Note: the PDK is modified. The flow below ran on IHP SG13G2 with a modified .lib file, in which the cells' delays, pin capacitances and power were randomly rescaled. The results are therefore not those of the original IHP SG13G2. The other PDK files (.lef, .gds, wire RC) are unchanged.

File: src/rtl/letter_fetcher_pkg.sv
// Shared parameters and types for the address splitter / letter fetcher pair.
// Also holds the letter extraction helper used on returning memory words.
package letter_fetcher_pkg;

  localparam int unsigned WORDINDEXBITS   = 4;
  localparam int unsigned LETTERINDEXBITS = 2;
  localparam int unsigned LETTERBITS      = 8;
  localparam int unsigned MEMLATENCY      = 2;
  localparam int unsigned FIFODEPTH       = 4;

  localparam int unsigned WORDBITS       = LETTERBITS << LETTERINDEXBITS;
  localparam int unsigned LETTERSPERWORD = 1 << LETTERINDEXBITS;
  localparam int unsigned INFLIGHTBITS   = $clog2(FIFODEPTH + 1);

  typedef logic [WORDINDEXBITS-1:0]   word_idx_t;
  typedef logic [LETTERINDEXBITS-1:0] letter_idx_t;
  typedef logic [LETTERBITS-1:0]      letter_t;
  typedef logic [WORDBITS-1:0]        word_t;
  typedef logic [INFLIGHTBITS-1:0]    inflight_t;

  // Letter 0 lives in the least significant bits of the word.
  function automatic letter_t extract_letter(input word_t word, input letter_idx_t idx);
    letter_t l;
    l = '0;
    for (int k = 0; k < int'(LETTERSPERWORD); k++) begin
      if (idx == letter_idx_t'(k)) l = word[k*LETTERBITS +: LETTERBITS];
    end
    return l;
  endfunction

endpackage

File: src/rtl/letter_fetcher_if.sv
// Request, memory-read and letter-output signals of the letter fetcher.
// slave is the fetcher's view; master is the view of its environment.
interface letter_fetcher_if;
  import letter_fetcher_pkg::*;

  logic        in_valid;
  logic        in_ready;
  word_idx_t   wordIndex;
  letter_idx_t letterIndex;
  logic        mem_rd_en;
  word_idx_t   mem_rd_addr;
  word_t       mem_rd_data;
  logic        out_valid;
  logic        out_ready;
  letter_t     letter;

  modport slave (
    input  in_valid, wordIndex, letterIndex, mem_rd_data, out_ready,
    output in_ready, mem_rd_en, mem_rd_addr, out_valid, letter
  );

  modport master (
    output in_valid, wordIndex, letterIndex, mem_rd_data, out_ready,
    input  in_ready, mem_rd_en, mem_rd_addr, out_valid, letter
  );

endinterface

File: src/rtl/letter_fetcher_sync_fifo.sv
// sync_fifo: first-word-fall-through FIFO with synchronous active-low reset.
// Depth must be a power of two so the pointers wrap on their own.
module letter_fetcher_sync_fifo #(
  parameter int unsigned Width = 8,
  parameter int unsigned Depth = 4
) (
  input  logic                       clk_i,
  input  logic                       rst_ni,
  input  logic                       wr_en_i,
  input  logic [Width-1:0]           wr_data_i,
  input  logic                       rd_en_i,
  output logic [Width-1:0]           rd_data_o,
  output logic                       empty_o,
  output logic                       full_o,
  output logic [$clog2(Depth+1)-1:0] count_o
);

  localparam int unsigned PtrW = $clog2(Depth);
  localparam int unsigned CntW = $clog2(Depth + 1);

  logic [Width-1:0] mem_q [Depth];
  logic [PtrW-1:0]  wr_ptr_q, wr_ptr_d, rd_ptr_q, rd_ptr_d;
  logic [CntW-1:0]  count_q, count_d;
  logic             do_wr, do_rd;

  assign empty_o   = (count_q == '0);
  assign full_o    = (count_q == CntW'(Depth));
  assign count_o   = count_q;
  assign rd_data_o = mem_q[rd_ptr_q];

  assign do_wr = wr_en_i && !full_o;
  assign do_rd = rd_en_i && !empty_o;

  always_comb begin
    wr_ptr_d = wr_ptr_q;
    rd_ptr_d = rd_ptr_q;
    count_d  = count_q;
    if (do_wr) wr_ptr_d = wr_ptr_q + PtrW'(1);
    if (do_rd) rd_ptr_d = rd_ptr_q + PtrW'(1);
    if (do_wr && !do_rd) begin
      count_d = count_q + CntW'(1);
    end else if (!do_wr && do_rd) begin
      count_d = count_q - CntW'(1);
    end
  end

  always_ff @(posedge clk_i) begin
    if (!rst_ni) begin
      wr_ptr_q <= '0;
      rd_ptr_q <= '0;
      count_q  <= '0;
      for (int i = 0; i < int'(Depth); i++) mem_q[i] <= '0;
    end else begin
      wr_ptr_q <= wr_ptr_d;
      rd_ptr_q <= rd_ptr_d;
      count_q  <= count_d;
      if (do_wr) mem_q[wr_ptr_q] <= wr_data_i;
    end
  end

endmodule

File: src/rtl/letter_fetcher.sv
// Issues word reads for (wordIndex, letterIndex) requests and returns the addressed
// letters in order; credits reserve a FIFO slot per read since memory cannot stall.
module letter_fetcher
  import letter_fetcher_pkg::*;
(
  input logic             clock,
  input logic             reset_n,
  letter_fetcher_if.slave lf
);

  localparam inflight_t DepthCredits = inflight_t'(FIFODEPTH);

  logic                             accept, pop;
  word_idx_t                        addr_q;
  inflight_t                        inflight_q, inflight_d;
  logic        [MEMLATENCY-1:0]     tag_vld_q, tag_vld_d;
  letter_idx_t [MEMLATENCY-1:0]     tag_idx_q, tag_idx_d;
  logic                             fifo_wr, fifo_empty, fifo_full;
  letter_t                          fifo_wr_data;
  logic        [INFLIGHTBITS-1:0]   fifo_count;

  assign lf.in_ready    = reset_n && (inflight_q < DepthCredits);
  assign accept         = lf.in_valid && lf.in_ready;
  assign lf.mem_rd_en   = accept;
  assign lf.mem_rd_addr = accept ? lf.wordIndex : addr_q;
  assign lf.out_valid   = !fifo_empty;
  assign pop            = lf.out_valid && lf.out_ready;

  // The last tag stage is aligned with the word coming back from memory.
  assign fifo_wr      = tag_vld_q[MEMLATENCY-1];
  assign fifo_wr_data = extract_letter(lf.mem_rd_data, tag_idx_q[MEMLATENCY-1]);

  always_comb begin
    tag_vld_d    = tag_vld_q;
    tag_idx_d    = tag_idx_q;
    tag_vld_d[0] = accept;
    tag_idx_d[0] = lf.letterIndex;
    for (int k = 1; k < int'(MEMLATENCY); k++) begin
      tag_vld_d[k] = tag_vld_q[k-1];
      tag_idx_d[k] = tag_idx_q[k-1];
    end
  end

  always_comb begin
    inflight_d = inflight_q;
    case ({accept, pop})
      2'b10:   inflight_d = inflight_q + inflight_t'(1);
      2'b01:   inflight_d = inflight_q - inflight_t'(1);
      default: inflight_d = inflight_q;
    endcase
  end

  always_ff @(posedge clock) begin
    if (!reset_n) begin
      addr_q     <= '0;
      inflight_q <= '0;
      tag_vld_q  <= '0;
      tag_idx_q  <= '0;
    end else begin
      if (accept) addr_q <= lf.wordIndex;
      inflight_q <= inflight_d;
      tag_vld_q  <= tag_vld_d;
      tag_idx_q  <= tag_idx_d;
    end
  end

  letter_fetcher_sync_fifo #(
    .Width (LETTERBITS),
    .Depth (FIFODEPTH)
  ) u_fifo (
    .clk_i     (clock),
    .rst_ni    (reset_n),
    .wr_en_i   (fifo_wr),
    .wr_data_i (fifo_wr_data),
    .rd_en_i   (pop),
    .rd_data_o (lf.letter),
    .empty_o   (fifo_empty),
    .full_o    (fifo_full),
    .count_o   (fifo_count)
  );

`ifndef SYNTHESIS
  a_no_fifo_overflow: assert property (@(posedge clock) disable iff (!reset_n)
    !(fifo_wr && fifo_full));
  a_inflight_bound: assert property (@(posedge clock) disable iff (!reset_n)
    inflight_q <= DepthCredits);
  a_credit_balance: assert property (@(posedge clock) disable iff (!reset_n)
    int'(inflight_q) == $countones(tag_vld_q) + int'(fifo_count));
  a_rd_data_known: assert property (@(posedge clock) disable iff (!reset_n)
    fifo_wr |-> !$isunknown(lf.mem_rd_data));
`endif

endmodule

File: src/flat_wrapper.sv
// flat-port wrapper written by rule: the top's interface ports become plain ports
module letter_fetcher_flat import letter_fetcher_pkg::*;
  (clock, reset_n, lf_in_valid, lf_wordIndex, lf_letterIndex, lf_mem_rd_data, lf_out_ready, lf_in_ready, lf_mem_rd_en, lf_mem_rd_addr, lf_out_valid, lf_letter);
  letter_fetcher_if lf_i ();
  input logic clock;
  input logic reset_n;
  input wire logic [$bits(lf_i.in_valid)-1:0] lf_in_valid;
  input wire logic [$bits(lf_i.wordIndex)-1:0] lf_wordIndex;
  input wire logic [$bits(lf_i.letterIndex)-1:0] lf_letterIndex;
  input wire logic [$bits(lf_i.mem_rd_data)-1:0] lf_mem_rd_data;
  input wire logic [$bits(lf_i.out_ready)-1:0] lf_out_ready;
  output wire logic [$bits(lf_i.in_ready)-1:0] lf_in_ready;
  output wire logic [$bits(lf_i.mem_rd_en)-1:0] lf_mem_rd_en;
  output wire logic [$bits(lf_i.mem_rd_addr)-1:0] lf_mem_rd_addr;
  output wire logic [$bits(lf_i.out_valid)-1:0] lf_out_valid;
  output wire logic [$bits(lf_i.letter)-1:0] lf_letter;
  assign lf_i.in_valid = lf_in_valid;
  assign lf_i.wordIndex = lf_wordIndex;
  assign lf_i.letterIndex = lf_letterIndex;
  assign lf_i.mem_rd_data = lf_mem_rd_data;
  assign lf_i.out_ready = lf_out_ready;
  assign lf_in_ready = lf_i.in_ready;
  assign lf_mem_rd_en = lf_i.mem_rd_en;
  assign lf_mem_rd_addr = lf_i.mem_rd_addr;
  assign lf_out_valid = lf_i.out_valid;
  assign lf_letter = lf_i.letter;
  letter_fetcher u_core (.clock(clock), .reset_n(reset_n), .lf(lf_i));
endmodule
File: config.mk
export PLATFORM = ihp-sg13g2
export DESIGN_NAME = letter_fetcher_flat
export DESIGN_NICKNAME = d
export VERILOG_FILES = /design/src/rtl/letter_fetcher_pkg.sv /design/src/rtl/letter_fetcher_if.sv /design/src/rtl/letter_fetcher_sync_fifo.sv /design/src/rtl/letter_fetcher.sv /design/src/flat_wrapper.sv
export SDC_FILE = /design/constraint.sdc
export NUM_CORES = 1
export LEC_CHECK = 0
export ABC_AREA = 1
export BUFFER_PORTS_ARGS = -buffer_cell sg13g2_buf_2
export CAP_MARGIN = 20
export CORE_MARGIN = 20
export CORE_UTILIZATION = 50
export CTS_CLUSTER_SIZE = 8
export DETAILED_ROUTE_END_ITERATION = 8
export LIB_FILES = /design/modified/sg13g2_stdcell_typ_1p20V_25C.lib
export PLACE_DENSITY_LB_ADDON = 0.2
export SYNTH_ARGS = -nofsm -noshare
export SYNTH_HDL_FRONTEND = slang
export SYNTH_SLANG_ARGS = --single-unit
File: constraint.sdc
create_clock -name clock -period 0.9 [get_ports clock]
set_input_delay 0.045 -clock clock [delete_from_list [all_inputs] [get_ports clock]]
set_output_delay 0.045 -clock clock [all_outputs]
set_load 0.05 [all_outputs]
File: ihp-sg13g2_excerpts/config.mk
# From ihp-sg13g2/config.mk (excerpt)
# A value set with ?= is a default, which the design's own settings replace.
export DONT_USE_CELLS += \
sg13g2_lgcp_1 \
sg13g2_sighold \
sg13g2_slgcp_1 \
sg13g2_dfrbp_2
export MIN_ROUTING_LAYER    ?= Metal2
export MAX_ROUTING_LAYER    ?= Metal5
File: ihp-sg13g2_excerpts/tech.lef
# From ihp-sg13g2/lef/sg13g2_tech.lef (excerpt)
LAYER Metal1
  TYPE ROUTING ;
  DIRECTION HORIZONTAL ;
  PITCH 0.42 ;
  WIDTH 0.16 ;
END Metal1
LAYER Metal2
  TYPE ROUTING ;
  DIRECTION VERTICAL ;
  PITCH 0.48 ;
  WIDTH 0.20 ;
END Metal2
LAYER Metal3
  TYPE ROUTING ;
  DIRECTION HORIZONTAL ;
  PITCH 0.42 ;
  WIDTH 0.20 ;
END Metal3
LAYER Metal4
  TYPE ROUTING ;
  DIRECTION VERTICAL ;
  PITCH 0.48 ;
  WIDTH 0.20 ;
END Metal4
LAYER Metal5
  TYPE ROUTING ;
  DIRECTION HORIZONTAL ;
  PITCH 0.42 ;
  WIDTH 0.20 ;
END Metal5
# From ihp-sg13g2/lef/sg13g2_stdcell.lef (excerpt)
SITE CoreSite
  CLASS CORE ;
  SIZE 0.48 BY 3.78 ;
END CoreSite
File: ihp-sg13g2_excerpts/setRC.tcl
# From ihp-sg13g2/setRC.tcl (excerpt)
# Resistance in kohm and capacitance in pF, per um of wire. Final timing uses extracted values instead.
set_layer_rc -layer Metal2 -resistance 2.53519E-03 -capacitance 1.69121E-04
set_layer_rc -layer Metal3 -resistance 1.54329E-03 -capacitance 1.82832E-04
set_layer_rc -layer Metal4 -resistance 6.31424E-04 -capacitance 1.66454E-04
set_layer_rc -layer Metal5 -resistance 6.84051E-04 -capacitance 8.57431E-05
set_wire_rc -signal -resistance 2.07259E-03 -capacitance 1.73072E-04
set_wire_rc -clock -resistance 2.48603E-03 -capacitance 1.44812E-04
File: ihp-sg13g2_excerpts/modified/cells.lib
/* modified .lib (not the original values) */
/* Excerpt of the modified library that the flow read. Cells: for some kinds of gate, the type with
   the most instances after synthesis (run 1). Some cells of the worst setup path after layout (run
   1) are included. Delay tables are given for some arcs of that path, cut to the rows and columns
   near its slews and loads. Of an arc's conditions, only those that set its delay on the path are
   kept. Further tables are examples, with their first few index points only. Other cells,
   attributes and tables are omitted. */
/* /design/modified/sg13g2_stdcell_typ_1p20V_25C.lib (modified) */
library (sg13g2_stdcell_typ_1p20V_25C) {
  delay_model : table_lookup;
  capacitive_load_unit (1,pf);
  leakage_power_unit : "1pW";
  time_unit : "1ns";
  voltage_unit : "1V";
  input_threshold_pct_fall : 50;
  input_threshold_pct_rise : 50;
  nom_voltage : 1.2;
  output_threshold_pct_fall : 50;
  output_threshold_pct_rise : 50;
  slew_lower_threshold_pct_fall : 20;
  slew_lower_threshold_pct_rise : 20;
  slew_upper_threshold_pct_fall : 80;
  slew_upper_threshold_pct_rise : 80;
  power_lut_template (POWER_7x7ds1) {
    variable_1 : input_transition_time;
    variable_2 : total_output_net_capacitance;
  }
  lu_table_template (TIMING_DELAY_7x7ds1) {
    variable_1 : input_net_transition;
    variable_2 : total_output_net_capacitance;
  }
  power_lut_template (passive_POWER_7x1ds1) {
    variable_1 : input_transition_time;
  }
  cell (sg13g2_a21oi_1) {
    area : 9.072;
    cell_leakage_power : 143.096;
    pin (Y) {
      direction : "output";
      function : "!((A1*A2)+B1)";
      timing () {
        related_pin : "A1";
        timing_sense : negative_unate;
        timing_type : combinational;
        cell_rise (TIMING_DELAY_7x7ds1) {
          index_1 ("0.0186, 0.0966, 0.174");
          index_2 ("0.001, 0.0234");
          values ( \
            "0.0333062, 0.126879", \
            "0.0515799, 0.149925", \
            "0.061583, 0.169301" \
          );
        }
      }
    }
    pin (A1) {
      direction : "input";
      capacitance : 0.00343587;
    }
    pin (A2) {
      direction : "input";
      capacitance : 0.00347642;
    }
    pin (B1) {
      direction : "input";
      capacitance : 0.00328125;
    }
  }
  cell (sg13g2_buf_4) {
    area : 14.5152;
    cell_leakage_power : 300.245;
    pin (X) {
      direction : "output";
      function : "A";
    }
    pin (A) {
      direction : "input";
      capacitance : 0.00451662;
    }
  }
  cell (sg13g2_buf_8) {
    area : 23.5872;
    pin (X) {
      direction : "output";
      function : "A";
      timing () {
        related_pin : "A";
        timing_sense : positive_unate;
        timing_type : combinational;
        cell_fall (TIMING_DELAY_7x7ds1) {
          index_1 ("0.0186, 0.0966, 0.174");
          index_2 ("0.001, 0.1872, 0.312");
          values ( \
            "0.0579975, 0.118297, 0.151158", \
            "0.0921822, 0.153595, 0.186511", \
            "0.114942, 0.178346, 0.211275" \
          );
        }
      }
    }
    pin (A) {
      direction : "input";
      capacitance : 0.0104503;
    }
  }
  cell (sg13g2_dfrbpq_1) {
    area : 48.9888;
    cell_leakage_power : 398.202;
    pin (Q) {
      direction : "output";
      function : "IQ";
    }
    pin (CLK) {
      direction : "input";
      capacitance : 0.00329592;
      internal_power () {
        rise_power (passive_POWER_7x1ds1) {
          index_1 ("0.0186, 0.0966, 0.174");
          values ( \
            "0.0111573, 0.0107671, 0.0107938" \
          );
        }
      }
    }
    pin (D) {
      direction : "input";
      capacitance : 0.00168935;
    }
    pin (RESET_B) {
      direction : "input";
      capacitance : 0.00605313;
    }
    ff (IQ,IQN) {
      clear : "RESET_B'";
      clocked_on : "CLK";
      next_state : "D";
    }
  }
  cell (sg13g2_dfrbpq_2) {
    area : 50.8032;
    pin (Q) {
      direction : "output";
      function : "IQ";
      timing () {
        related_pin : "CLK";
        timing_sense : non_unate;
        timing_type : rising_edge;
        cell_rise (TIMING_DELAY_7x7ds1) {
          index_1 ("0.0186, 0.0966");
          index_2 ("0.001, 0.0468, 0.078");
          values ( \
            "0.120585, 0.172256, 0.203619", \
            "0.14762, 0.199285, 0.230624" \
          );
        }
      }
    }
    pin (CLK) {
      direction : "input";
      capacitance : 0.00330708;
    }
    pin (D) {
      direction : "input";
      capacitance : 0.0016937;
    }
    pin (RESET_B) {
      direction : "input";
      capacitance : 0.00610556;
    }
    ff (IQ,IQN) {
      clear : "RESET_B'";
      clocked_on : "CLK";
      next_state : "D";
    }
  }
  cell (sg13g2_inv_1) {
    area : 5.4432;
    cell_leakage_power : 68.6735;
    pin (Y) {
      direction : "output";
      function : "!(A)";
      timing () {
        related_pin : "A";
        timing_sense : negative_unate;
        timing_type : combinational;
        cell_fall (TIMING_DELAY_7x7ds1) {
          index_1 ("0.0186, 0.0966, 0.174");
          index_2 ("0.001, 0.0234, 0.039");
          values ( \
            "0.0180943, 0.0656549, 0.0970133", \
            "0.0361126, 0.107244, 0.141489", \
            "0.0458702, 0.138224, 0.178517" \
          );
        }
      }
    }
    pin (A) {
      direction : "input";
      capacitance : 0.0026954;
    }
  }
  cell (sg13g2_nand2_1) {
    area : 7.2576;
    cell_leakage_power : 82.8705;
    pin (Y) {
      direction : "output";
      function : "!(A*B)";
      timing () {
        related_pin : "A";
        timing_sense : negative_unate;
        timing_type : combinational;
        cell_rise (TIMING_DELAY_7x7ds1) {
          index_1 ("0.0186, 0.0966, 0.174");
          index_2 ("0.001, 0.0234");
          values ( \
            "0.0122677, 0.0469046", \
            "0.023601, 0.069937", \
            "0.0292568, 0.0881863" \
          );
        }
      }
      internal_power () {
        related_pin : "B";
        rise_power (POWER_7x7ds1) {
          index_1 ("0.0186, 0.0966, 0.174");
          index_2 ("0.001, 0.0234");
          values ( \
            "0.00186061, 0.00200133", \
            "0.0017151, 0.00187149", \
            "0.00182606, 0.00181267" \
          );
        }
      }
    }
    pin (A) {
      direction : "input";
      capacitance : 0.00331882;
    }
    pin (B) {
      direction : "input";
      capacitance : 0.00342484;
    }
  }
  cell (sg13g2_nor2_1) {
    area : 7.2576;
    cell_leakage_power : 131.019;
    pin (Y) {
      direction : "output";
      function : "!(A+B)";
      timing () {
        related_pin : "A";
        timing_sense : negative_unate;
        timing_type : combinational;
        cell_rise (TIMING_DELAY_7x7ds1) {
          index_1 ("0.0186, 0.0966");
          index_2 ("0.001, 0.0234, 0.039");
          values ( \
            "0.0281051, 0.115854, 0.176006", \
            "0.0439591, 0.136707, 0.197061" \
          );
        }
      }
    }
    pin (A) {
      direction : "input";
      capacitance : 0.00343597;
    }
    pin (B) {
      direction : "input";
      capacitance : 0.00329854;
    }
  }
  cell (sg13g2_o21ai_1) {
    area : 9.072;
    cell_leakage_power : 154.501;
    pin (Y) {
      direction : "output";
      function : "!((A1+A2)*B1)";
      timing () {
        related_pin : "B1";
        timing_sense : negative_unate;
        timing_type : combinational;
        when : "(!A1 * A2)";
        cell_fall (TIMING_DELAY_7x7ds1) {
          index_1 ("0.0186, 0.0966, 0.174");
          index_2 ("0.001, 0.0234, 0.039");
          values ( \
            "0.0268686, 0.11037, 0.166923", \
            "0.0451605, 0.145116, 0.20252", \
            "0.0548737, 0.174819, 0.236116" \
          );
        }
      }
      internal_power () {
        related_pin : "B1";
        rise_power (POWER_7x7ds1) {
          index_1 ("0.0186, 0.0966");
          index_2 ("0.001, 0.0234, 0.039");
          values ( \
            "0.00165709, 0.00215961, 0.00215215", \
            "0.00150703, 0.00192866, 0.00196679" \
          );
        }
      }
    }
    pin (A1) {
      direction : "input";
      capacitance : 0.00293325;
    }
    pin (A2) {
      direction : "input";
      capacitance : 0.00290632;
    }
    pin (B1) {
      direction : "input";
      capacitance : 0.00279238;
    }
  }
  cell (sg13g2_or2_1) {
    area : 9.072;
    cell_leakage_power : 83.8734;
    pin (X) {
      direction : "output";
      function : "(A+B)";
      timing () {
        related_pin : "A";
        timing_sense : positive_unate;
        timing_type : combinational;
        cell_rise (TIMING_DELAY_7x7ds1) {
          index_1 ("0.0186, 0.0966, 0.174");
          index_2 ("0.001, 0.0234");
          values ( \
            "0.0411477, 0.0893089", \
            "0.0682772, 0.11682", \
            "0.0857728, 0.134951" \
          );
        }
      }
    }
    pin (A) {
      direction : "input";
      capacitance : 0.00259219;
    }
    pin (B) {
      direction : "input";
      capacitance : 0.00241198;
    }
  }
  cell (sg13g2_tiehi) {
    area : 7.2576;
    cell_leakage_power : 81.8732;
    pin (L_HI) {
      direction : "output";
      function : "1";
    }
  }
  cell (sg13g2_xnor2_1) {
    area : 14.5152;
    cell_leakage_power : 202.558;
    pin (Y) {
      direction : "output";
      function : "!(A^B)";
      timing () {
        related_pin : "A";
        timing_sense : non_unate;
        timing_type : combinational;
        cell_rise (TIMING_DELAY_7x7ds1) {
          index_1 ("0.0186, 0.0966, 0.174");
          index_2 ("0.001, 0.0234");
          values ( \
            "0.0337256, 0.115577", \
            "0.0508014, 0.135521", \
            "0.0614093, 0.152748" \
          );
        }
      }
    }
    pin (A) {
      direction : "input";
      capacitance : 0.00685858;
    }
    pin (B) {
      direction : "input";
      capacitance : 0.00620774;
    }
  }
}
# results with the modified .lib
The excerpt's cells in the synthesized netlist (run 1)
instances and area
  cell type                      number  area (µm²)
  nand2_1                        88      638.7
  o21ai_1                        66      598.8
  dfrbpq_1                       54      2645.4
  inv_1                          35      190.5
  nor2_1                         28      203.2
  a21oi_1                        13      117.9
  buf_4                          3       43.5
  xnor2_1                        2       29.0
  buf_8                          1       23.6
  or2_1                          1       9.1
  tiehi                          1       7.3
  types not in the excerpt (15)  50      502.6
  all cells                      342     5009.6

Worst setup path after layout (run 1), arc by arc
Extracted parasitics: loads include the wires, and delays are computed at the effective capacitance, not at the whole load.

start of the path
  path type = register to output
  clock arrival at the launching flip-flop = 0.2191 ns

arcs
  cell type  pins    edge in and out  wire delay to the input (ns)  input slew (ns)  fanout  load (pF)  arc delay (ns)
  dfrbpq_2   CLK->Q  rise->rise       0.0000                        0.0474           3       0.0243     0.1567
  inv_4      A->Y    rise->fall       0.0002                        0.0439           2       0.0216     0.0327
  buf_8      A->X    fall->fall       0.0000                        0.0236           8       0.0484     0.0753
  o21ai_1    A2->Y   fall->rise       0.0006                        0.0299           1       0.0047     0.0784
  inv_1      A->Y    rise->fall       0.0000                        0.0724           1       0.0049     0.0416
  o21ai_1    B1->Y   fall->rise       0.0000                        0.0278           1       0.0037     0.0341
  o21ai_1    B1->Y   rise->fall       0.0000                        0.0648           1       0.0077     0.0654
  buf_4      A->X    fall->fall       0.0001                        0.0548           1       0.0533     0.1064

end of the path
  arrival = 0.8117 ns
  data required time = 0.8550 ns
  slack = 0.0433 ns

# results with the modified .lib
==> results of run 1 <==
## worst max-delay path by stage
stage                          from      endpoint  slack (ps)
after floorplan           flip-flop  lf_letter[0]         110
after global placement    flip-flop  lf_letter[3]         130
after detailed placement  flip-flop  lf_letter[3]         110
after CTS                 flip-flop  lf_letter[3]         -40
after global routing      flip-flop  lf_letter[1]         -30
final                     flip-flop  lf_letter[3]          40
## synthesized netlist by cell type
library cell	number	area, µm²
buf_8	1	23.6
nor2b_1	2	18.1
or2_1	1	9.07
o21ai_1	66	599
a21o_1	1	12.7
xnor2_1	2	29.0
buf_4	3	43.5
nand2b_2	1	14.5
nand2_1	88	639
tiehi	1	7.26
nand4_1	10	109
nor2_1	28	203
nor3_2	1	16.3
nand2b_1	9	81.6
nor3_1	1	9.07
inv_2	2	14.5
nand2_2	6	65.3
nand3b_1	1	12.7
nand3_1	9	81.6
a21oi_1	13	118
buf_1	2	14.5
inv_1	35	191
nor2_2	2	21.8
dfrbpq_1	54	2650
buf_2	1	9.07
inv_4	2	21.8
## final cells by class
type                            instances  area, µm²  area share (%)
Inverter                               39        238            3.69
Multi-Input combinational cell        241       2040            31.7
Clock buffer                           11        149            2.31
Timing Repair Buffer                   86        969            15.0
Tie cell                               54        392            6.09
Sequential cell                        54       2650            41.1
## logic make-up (layout without fill, tap and decap cells)
kind of cell | Yosys count | count (layout) | share of synthesized area [%]
other cells | 1 | 54 | 0.145
flops | 54 | 54 | 52.8
compound gates | 80 | 80 | 14.6
buf+inv | 46 | 136 | 6.34
xor+xnor | 2 | 2 | 0.580
simple gates | 159 | 159 | 25.6
## per-layer routing
| metal | vias to the layer above | part of all wire, % |
|---|---|---|
| Metal3 | 47 | 35 |
| Metal4 | 0 | 2.2 |
| Metal1 | 1385 | - |
| Metal5 | - | 0 |
| Metal2 | 1124 | 63 |
## state kept, by name, indices dropped and copies added (netlist names), named ones only
signal / count
u_core.addr_q: 4
u_core.inflight_q: 3
u_core.tag_idx_d: 2
u_core.tag_idx_q: 2
u_core.tag_vld_q: 2
u_core.u_fifo.count_o: 3
u_core.u_fifo.mem_q: 32
u_core.u_fifo.rd_ptr_q: 2
u_core.u_fifo.wr_ptr_q: 2
## stage by stage
stage	setup slack, ps	utilization, %
3_3_place_gp	127	63.0
6_report	43.3	68.3
3_5_place_dp	107	63.0
5_1_grt	-30.0	68.3
2_1_floorplan	108	-
4_1_cts	-38.5	66.5
## worst max-delay path: stages (launching register included)
cell and delay, ps:
dfrbpq_2 160, inv_4 30, buf_8 80, o21ai_1 80, inv_1 40, o21ai_1 30, o21ai_1 70, buf_4 110
## report_power, final
group,total [mW],internal (mW),switching (mW)
sequential,3.72,3.59,0.128
clock,1.10,0.549,0.549
combinational,2.27,0.970,1.30
total,7.09,5.11,1.98
## what timing repair did
item | CTS | global route
setup endpoints to repair | 12 | 12
hold buffers | 8 | 0
endpoints found under the hold margin | 9 | 0
resized for setup | 10 | 26
pin swaps | 1 | 1
setup buffers | 1 | 4
==> reports/qor.csv, run 1 <==
stage,metric,value,unit
clock_network,path_clk_slew,50,ps
logic_synthesis,synth_cells,342,
global_routing,grt_start_max_net_pins,9,
placement,gp_congestion,0.495,
power,finalPower,7.09,mW
layout,n_antenna_cell,0,
die,die-area,0.0196,mm²
setup_path,endpoint_kind,output port,
drt,viasPerCell,5.27,
setup_path,critPathLaunchType,flip-flop,
placement,dpl.cell_count,461,
setup_path,critPathMaxFanout,8,
hold_path,min-delay-path-class,in -> reg,
drt,metal3RoutedLength,3510,µm
hold_path,holdPathEnd,u_core.inflight_q[2],
drt,wl_metal4,224,µm
drt,drc,0,
setup_path,r2r_slack,100,ps
placement,io_buffers,56,
clock_network,cts.path.max_buffers,2,
clock_network,cts_tree,done,
global_routing,grtUsageTotal,6.97,%
global_routing,grt_overflow,0,
drt,drt-metal2-wl,6260,µm
global_routing,busiest_layer,Metal2,
sta,slew_headroom,91.1,%
layout,nFillCells,507,
sta,tightestPinTransition,223,ps
clock_network,clkLatencyLatePin,220,ps
global_routing,use_metal3,9.16,%
sta,finClkSkew,2.74,ps
drt,drt_iter0_markers,162,
clock_network,h-tree-depth,3,
clock_network,root_buffer,buf_4,
die,die_width,140,µm
sta,drv_slew,0,
sta,clock.fmax,1.17,GHz
global_routing,grt_util_metal2,20.1,%
sta,rsz0062_at_grt,true,
power,peakVddDrop,15.9,mV
layout,fin_area,0.00644,mm²
sta,whs,42.9,ps
logic_synthesis,ys_seq_elements,54,
global_routing,use_metal4,0,%
sta,layout_min_cycle_time,857,ps
logic_synthesis,synth.distinct_cells,26,
die,initial_core_util,53.1,%
run,drv_cap,0,
setup_path,r2r_start,u_core.u_fifo.count_o[0],
layout,final_common_cell,nand2_1,
setup_path,worstReg2RegEnd,u_core.u_fifo.mem_q[0][3],
sta,hold_viol,0,
drt,post_drt_wl_per_cell,20.6,µm
layout,layout-drive-gt1-share,19.8,%
setup_path,worstPathRequired,850,ps
clock_network,numCtsBuffers,9,
setup_path,reg2reg_depth,7,
drt,drt-total-wl,9990,µm
die,num_rows,25,
sta,finalSetupViolations,0,
sta,fin_crit_sh,95.2,%
global_routing,antenna_found_initial,0,
die,coreArea,0.00943,mm²
logic_synthesis,syn-cell-area,0.00501,mm²
placement,placed_area,0.00594,mm²
logic_synthesis,yosysWarnings,1,
die,taps,0,
global_routing,grt_pass1_vias,2399,
logic_synthesis,avgSynthCellArea,14.6,µm²
power,powerDensity,1100,mW/mm²
placement,hpwl,7600,µm
layout,syn_to_final_growth,28.5,%
power,leakage,267,nW
layout,fin_nets,527,
layout,layout_common_cells,"nand2_1 (88), o21ai_1 (66), tiehi (54), dfrbpq_1 (52), buf_2 (50)",
die,io_pins,57,
setup_path,worst-setup-path-type,reg -> out,
outcome,outcome,"finished, final reports clean",
hold_path,hold_depth,5,
die,fp.dieH,140,µm
hold_path,hold_start,lf_out_ready,
sta,fanout_violations,0,
drt,antenna_left,0,
drt,drt_pass1_iterations,4,
logic_synthesis,ys_seq_area_share,52.8,%
global_routing,grt_pass1_wl,15200,µm
layout,instances_no_fill,485,
drt,num_vias,2556,
setup_path,worstPathArrival,810,ps
clock_network,cts.sinks,54,
sta,tns,0,ps
Note: power is estimated with default switching activity, not from simulation.
==> run 2: changes to the inputs <==
--- a/config.mk
+++ b/config.mk
@@ -5,7 +5,6 @@
 export SDC_FILE = /design/constraint.sdc
 export NUM_CORES = 1
 export LEC_CHECK = 0
-export ABC_AREA = 1
 export BUFFER_PORTS_ARGS = -buffer_cell sg13g2_buf_2
 export CAP_MARGIN = 20
 export CORE_MARGIN = 20
# results with the modified .lib
==> run 2 against run 1 <==
Clock power about the same. Utilization down 2.3 points. Hold slack lost 1.1 ps. Synthesized area increased by 1.1%. Cell count down 22%. Power down 30%. Global-route usage down 0.37 points. Cell area down 2.8%. Critical path type unchanged.
==> reports/qor.csv, run 2 <==
stage,metric,value,unit,change
logic_synthesis,syn-cell-area,0.00506,mm²,+1.1%
global_routing,antenna_found_initial,0,,unchanged
logic_synthesis,ys_seq_elements,54,,unchanged
layout,largest_reg_flops,32,,unchanged
layout,largest_registers,"u_core.u_fifo.mem_q x32, u_core.addr_q x4",,
drt,drt_iter0_markers,104,,-36%
global_routing,grt_start_max_net_pins,9,,unchanged
placement,io_buffers,56,,unchanged
sta,clock.fmax,1.19,GHz,+2.2%
logic_synthesis,ys_top_cells_by_count,"dfrbpq_1 (54), and2_1 (25), a21oi_1 (23), mux2_1 (22), nand2_1 (21)",,
hold_path,min-delay-path-class,in -> reg,,
logic_synthesis,ys_seq_area_share,52.3,%,-0.55 points
power,leakage,300,nW,+12%
layout,layout_common_cells,"tiehi (54), dfrbpq_1 (53), buf_2 (51), and2_1 (25), a21oi_1 (23)",,
die,coreArea,0.00948,mm²,+0.48%
logic_synthesis,yosysWarnings,1,,unchanged
setup_path,crit_chain,"buf_8, mux4_1, buf_4",,
layout,n_antenna_cell,0,,unchanged
setup_path,slowest_delay,210,ps,+50 ps
global_routing,grtUsageTotal,6.60,%,-0.37 points
drt,drc,0,,unchanged
die,initial_core_util,53.4,%,+0.30 points
layout,fin_nets,418,,-21%
placement,hpwl,6890,µm,-9.3%
layout,syn_to_final_growth,23.6,%,
outcome,outcome,"finished, final reports clean",,
sta,tns,0,ps,unchanged
sta,layout_min_cycle_time,838,ps,-18.8 ps
power,netSwitchingPower,0.825,mW,-58%
layout,layout-drive-gt1-share,20.2,%,+0.42 points
clock_network,path_clk_slew,40,ps,about the same
power,internal_power,4.17,mW,-19%
setup_path,critPathMaxFanout,7,,-1
global_routing,grt_pass1_wl,14300,µm,-6.1%
power,finalPower,4.99,mW,-30%
power,combPwrFrac,10.4,%,-22 points
placement,dpl.cell_count,360,,-22%
logic_synthesis,synth.distinct_cells,28,,+7.7%
power,switching_share,16.5,%,-11 points
power,peakVddDrop,12.5,mV,-21%
logic_synthesis,synth_top_area_share,52.3,%,-0.55 points
power,pwr-share-seq,67.4,%,+15 points
drt,viasPerCell,5.42,,+2.8%
sta,whs,41.9,ps,-1.08 ps
clock_network,clkLatencyLatePin,230,ps,about the same
global_routing,grt_pass1_vias,2234,,-6.9%
sta,drv_slew,0,,unchanged
global_routing,grt_overflow,0,,unchanged
setup_path,slowest_stage,mux4_1,,
clock_network,numCtsBuffers,9,,unchanged
drt,drt_pass1_iterations,4,,unchanged
logic_synthesis,synth_most_common_cell,dfrbpq_1,,
placement,gp_congestion,0.557,,+13%
sta,slew_headroom,91.5,%,+0.37 points
die,die_width,141,µm,+0.37%
run,drv_cap,0,,unchanged
die,die-area,0.0198,mm²,+0.75%
layout,instances_no_fill,376,,-22%
setup_path,cpLargestDelayFamily,buffers and inverters,,
logic_synthesis,synth_cells,245,,-28%
sta,hold_viol,0,,unchanged
logic_synthesis,synth_top_flop_cell,dfrbpq_1,,
drt,post_drt_wl_per_cell,24.0,µm,+17%
sta,tightestPinTransition,213,ps,-9.29 ps
setup_path,worstPathRequired,850,ps,about the same
setup_path,endpoint_kind,output port,,
logic_synthesis,synth_top_area_cell,dfrbpq_1,,
drt,drt-total-wl,9030,µm,-9.6%
setup_path,timing.critical_path.buf_inv,2,,-2
sta,rsz0062_at_grt,false,,
drt,num_vias,2038,,-20%
sta,finalSetupViolations,0,,unchanged
die,io_pins,57,,unchanged
logic_synthesis,synth.top_cells.by_area,"dfrbpq_1 (52%), mux4_1 (12%), mux2_1 (7.9%)",,
die,num_rows,25,,unchanged
clock_network,cts.sinks,54,,unchanged
setup_path,critPathLaunchType,flip-flop,,
sta,fin_crit_sh,93.1,%,-2.1 points
power,pwr-share-clk,22.2,%,+6.7 points
clock_network,h-tree-depth,3,,unchanged
layout,nFillCells,451,,-11%
die,fp.dieH,141,µm,+0.37%
power,powerDensity,798,mW/mm²,-28%
layout,final_core_util,66.0,%,-2.3 points
drt,antenna_left,0,,unchanged
clock_network,cts_tree,done,,
layout,top_register,u_core.u_fifo.mem_q,,
setup_path,worst-setup-path-type,reg -> out,,
logic_synthesis,avgSynthCellArea,20.7,µm²,+41%
setup_path,worstPathArrival,790,ps,-20 ps
sta,finClkSkew,6.08,ps,+3.34 ps
clock_network,cts.path.max_buffers,2,,unchanged
die,taps,0,,unchanged
sta,fanout_violations,0,,unchanged
clock_network,root_buffer,buf_4,,
layout,final_common_cell,tiehi,,
run 2: cell types whose count changed in the layout (fill, tap and decap cells not counted), moves of 9 or more:
cell / before / now
nand2_1: 88 / 21
mux4_1: 0 / 16
and2_1: 0 / 25
inv_1: 33 / 7
a21oi_1: 13 / 23
nor2_1: 27 / 8
mux2_1: 0 / 22
nand2b_1: 9 / 18
o21ai_1: 66 / 2
run 2: repair_timing:
item,in CTS,in global routing
setup buffers,2,0
hold buffers,3,0
gates cloned,0,0
hold endpoints to repair,4,0
endpoints found under the setup margin,6,11
resized for setup,2,8
run 2: worst reg2reg max path: stages, from the launching register on:
cell and delay (ps):
dfrbpq_1 190, nor2_2 60, a21oi_2 90, and4_1 150, buf_4 120, mux2_1 140
run 2: worst paths after layout:
check	start	end	slack, ps	depth (start not counted)
min	lf_out_ready	u_core.u_fifo.rd_ptr_q[1]	40	4
min reg2reg	u_core.tag_idx_d[2]	u_core.tag_idx_q[2]	190	1
max reg2reg	u_core.u_fifo.count_o[1]	u_core.u_fifo.mem_q[2][4]	80	5
max	flip-flop	lf_letter[3]	60	3
run 2: cell type report:
type	instances	area, µm²	area share (%)
sequential	54	2650	42.3
timing repair buffer	83	815	13.0
multi-input combinational	167	2220	35.4
clock buffer	11	149	2.38
inverter	7	38.1	0.609
tie	54	392	6.26
run 2: kinds of logic after synthesis:
group	synth area share (%)
simple gates	16.3
flops	52.3
mux	19.9
compound gates	5.48
buf+inv	3.84
xor+xnor	2.01
other cells	0.143
run 2: per-stage QoR:
step           instance area, µm²  setup WS, ps
3_5_place_dp                 5990          94.2
2_1_floorplan                5450           125
3_3_place_gp                 5990           116
5_1_grt                      6260          8.05
4_1_cts                      6220          4.87
6_report                     6260          62.1
run 2: power groups by stage:
stage	Clock [mW]	Combinational, mW	Sequential, mW
6_report	1.11	0.519	3.36
5_1_grt	1.21	0.556	3.36
4_1_cts	1.12	0.505	3.36
3_5_place_dp	0	0.486	3.41
3_3_place_gp	0	0.479	3.41
2_1_floorplan	0	0.339	3.40
run 2: metal layers:
metal   wire length, µm  GRT usage [%]
Metal2             4970           16.6
Metal3             4000           10.6
Metal4               62              0
Metal5                0              0
==> run 3: changes to the inputs <==
--- a/config.mk
+++ b/config.mk
@@ -5,12 +5,11 @@
 export SDC_FILE = /design/constraint.sdc
 export NUM_CORES = 1
 export LEC_CHECK = 0
-export BUFFER_PORTS_ARGS = -buffer_cell sg13g2_buf_2
 export CAP_MARGIN = 20
-export CORE_MARGIN = 20
 export CORE_UTILIZATION = 50
 export CTS_CLUSTER_SIZE = 8
 export DETAILED_ROUTE_END_ITERATION = 8
+export DONT_BUFFER_PORTS = 1
 export LIB_FILES = /design/modified/sg13g2_stdcell_typ_1p20V_25C.lib
 export PLACE_DENSITY_LB_ADDON = 0.2
 export SYNTH_ARGS = -nofsm -noshare
# results with the modified .lib
==> run 3 against run 2 <==
Cell count decreased by 12%. Global-route usage rose by 0.20 points. Critical path depth is 1 higher. Sequential share of layout area grew 2.1 points. Cell area fell by 4.8%. First-iteration DRC count shrank 31%. Setup slack better by 5.1 ps. Sequential cell count unchanged. Sequential power about the same. Combinational power shrank 11%. Register-to-register slack barely moved. Largest cell class unchanged.
==> reports/qor.csv, run 3 (synthesis results as in run 2) <==
stage,metric,value,unit,change
sta,tns,0,ps,unchanged
global_routing,use_metal4,0,%,unchanged
placement,hpwl,6190,µm,-10%
layout,top_register,u_core.u_fifo.mem_q,,
sta,drv_slew,0,,unchanged
setup_path,critPathLaunchType,flip-flop,,
sta,finalSetupViolations,0,,unchanged
power,leakage,351,nW,+17%
placement,dp_slack,58.3,ps,-35.8 ps
die,taps,0,,unchanged
sta,setup_slack,67.2,ps,+5.12 ps
clock_network,path_clk_slew,50,ps,about the same
clock_network,cts_tree,done,,
layout,syn_to_final_growth,17.7,%,
setup_path,r2r_start,u_core.u_fifo.count_o[1],,
global_routing,antenna_found_initial,0,,unchanged
global_routing,grt_pass1_wl,13500,µm,-5.5%
layout,n_antenna_cell,0,,unchanged
sta,fin_crit_sh,92.5,%,-0.57 points
drt,drt-total-wl,8830,µm,-2.2%
clock_network,cts.sinks,54,,unchanged
die,coreArea,0.00986,mm²,+4.0%
hold_path,hold_depth,4,,unchanged
setup_path,slowest_delay,160,ps,-50 ps
setup_path,worst-setup-path-type,reg -> out,,
layout,largest_reg_flops,32,,unchanged
hold_path,min-delay-path-class,in -> reg,,
power,powerDensity,829,mW/mm²,+3.9%
die,num_rows,26,,+4.0%
die,io_pins,57,,unchanged
die,die_width,136,µm,-3.6%
global_routing,grt_util_metal2,17.3,%,+0.76 points
outcome,outcome,"finished, final reports clean",,
global_routing,use_metal3,10.6,%,+0.076 points
setup_path,worstPathRequired,850,ps,about the same
clock_network,root_buffer,buf_4,,
setup_path,crit_top_cell,buf_4,,
setup_path,slowest_stage,dfrbpq_1,,
setup_path,cpLargestDelayFamily,buffers and inverters,,
setup_path,worstPathArrival,790,ps,about the same
setup_path,worstReg2RegEnd,u_core.u_fifo.mem_q[2][4],,
placement,gp_congestion,0.532,,-4.5%
placement,io_buffers,0,,-100%
layout,nFillCells,509,,+13%
layout,fin_nets,374,,-11%
placement,dpl.cell_count,300,,-17%
setup_path,timing.critical_path.buf_inv,2,,unchanged
drt,drc,0,,unchanged
hold_path,holdPathEnd,u_core.u_fifo.count_o[1],,
power,peakVddDrop,5.77,mV,-54%
sta,fanout_violations,0,,unchanged
layout,largest_registers,"u_core.u_fifo.mem_q x32, u_core.addr_q x4",,
clock_network,h-tree-depth,3,,unchanged
sta,slew_headroom,88.3,%,-3.2 points
layout,instances_no_fill,332,,-12%
setup_path,reg2reg_depth,4,,-1
drt,drt_pass1_iterations,4,,unchanged
global_routing,grtUsageTotal,6.80,%,+0.20 points
layout,multi_input_area,0.00222,mm²,+0.16%
sta,clock.fmax,1.20,GHz,+0.62%
layout,final_core_util,60.4,%,-5.6 points
sta,finClkSkew,3.47,ps,-2.62 ps
layout,layout_common_cells,"tiehi (54), dfrbpq_1 (53), and2_1 (25), a21oi_1 (23), mux2_1 (22)",,
layout,final_common_cell,tiehi,,
setup_path,critPathMaxFanout,6,,-1
sta,layout_min_cycle_time,833,ps,-5.12 ps
die,initial_core_util,51.3,%,-2.1 points
global_routing,grt_overflow,0,,unchanged
power,finalPower,4.94,mW,-1.0%
clock_network,clkLatencyLatePin,220,ps,about the same
hold_path,hold_start,lf_out_ready,,
layout,layout-drive-gt1-share,8.13,%,-12 points
die,die-area,0.0184,mm²,-7.0%
drt,antenna_left,0,,unchanged
drt,post_drt_wl_per_cell,26.6,µm,+11%
die,fp.dieH,136,µm,-3.6%
run,drv_cap,0,,unchanged
clock_network,cts.path.max_buffers,2,,unchanged
sta,tightestPinTransition,293,ps,+79.5 ps
global_routing,busiest_layer,Metal2,,
drt,viasPerCell,5.70,,+5.1%
setup_path,r2r_slack,90,ps,about the same
layout,seqCellArea,0.00265,mm²,unchanged
drt,drt_iter0_markers,72,,-31%
drt,num_vias,1892,,-7.2%
sta,hold_viol,0,,unchanged
clock_network,numCtsBuffers,9,,unchanged
setup_path,crit_chain,"nand3b_1, buf_4, mux2_1, buf_4",,
global_routing,grt_pass1_vias,1987,,-11%
setup_path,worst-path-stages,4,,+1
global_routing,grt_start_max_net_pins,22,,+13
setup_path,endpoint_kind,output port,,
## run 3: cell types whose count changed in the layout (fill, tap and decap cells not counted)
cell and change:
buf_1 -6, buf_8 +1, or3_1 -1, and4_2 +1, or3_2 +1, buf_4 -4
buf_2 -48, and4_1 -1, dlygate4sd3_1 +13
## run 3: through the flow
| step | hold slack [ps] | cell area, µm² |
|---|---|---|
| final | 11.8 | 5960 |
| after global routing | 8.98 | 5960 |
| after CTS | 0.254 | 5880 |
| after detailed placement | 118 | 5470 |
| after global placement | 117 | 5470 |
| after floorplan | 116 | 5450 |
## run 3: worst register-to-register path, stage by stage, from the launching register on
cell,delay (ps)
dfrbpq_1,190
nor2_2,60
a21oi_2,90
and4_2,240
mux2_1,150
## run 3: worst max-delay path by stage
| stage | startpoint | end | slack (ps) |
|---|---|---|---|
| 2_1_floorplan | u_core.inflight_q[2] | u_core.addr_q[0] | 130 |
| 3_3_place_gp | u_core.u_fifo.count_o[1] | u_core.u_fifo.mem_q[2][5] | 80 |
| 3_5_place_dp | u_core.u_fifo.count_o[1] | u_core.u_fifo.mem_q[2][4] | 60 |
| 4_1_cts | u_core.u_fifo.count_o[0] | lf_out_valid | 3 |
| 5_1_grt | u_core.inflight_q[2] | lf_mem_rd_addr[1] | -9 |
| 6_report | u_core.inflight_q[2] | lf_mem_rd_addr[1] | 70 |
## run 3: repair_timing
action,in CTS,in global routing
setup buffers,0,1
resized for setup,2,8
gates cloned,0,0
setup endpoints to repair,1,7
hold buffers,16,0
hold endpoints to repair,34,0
## run 3: per-layer routing
layer   vias to the layer above  routed length [µm]  share of wire, %
Metal1                     1033                   -                 -
Metal2                      824                4660                53
Metal3                       35                3960                45
Metal4                        0                 207               2.3
Metal5                        -                   0                 0
## run 3: report_power, final
group / switching [mW] / internal [mW]
clock network: 0.564 / 0.549
logic: 0.221 / 0.242
registers: 0.0277 / 3.34
total: 0.813 / 4.13
## run 3: final cells by class
type	instances	area share [%]
Sequential cell	54	44.4
Inverter	7	0.639
Tie cell	54	6.58
Clock buffer	11	2.50
Timing Repair Buffer	39	8.62
Multi-Input combinational cell	167	37.2
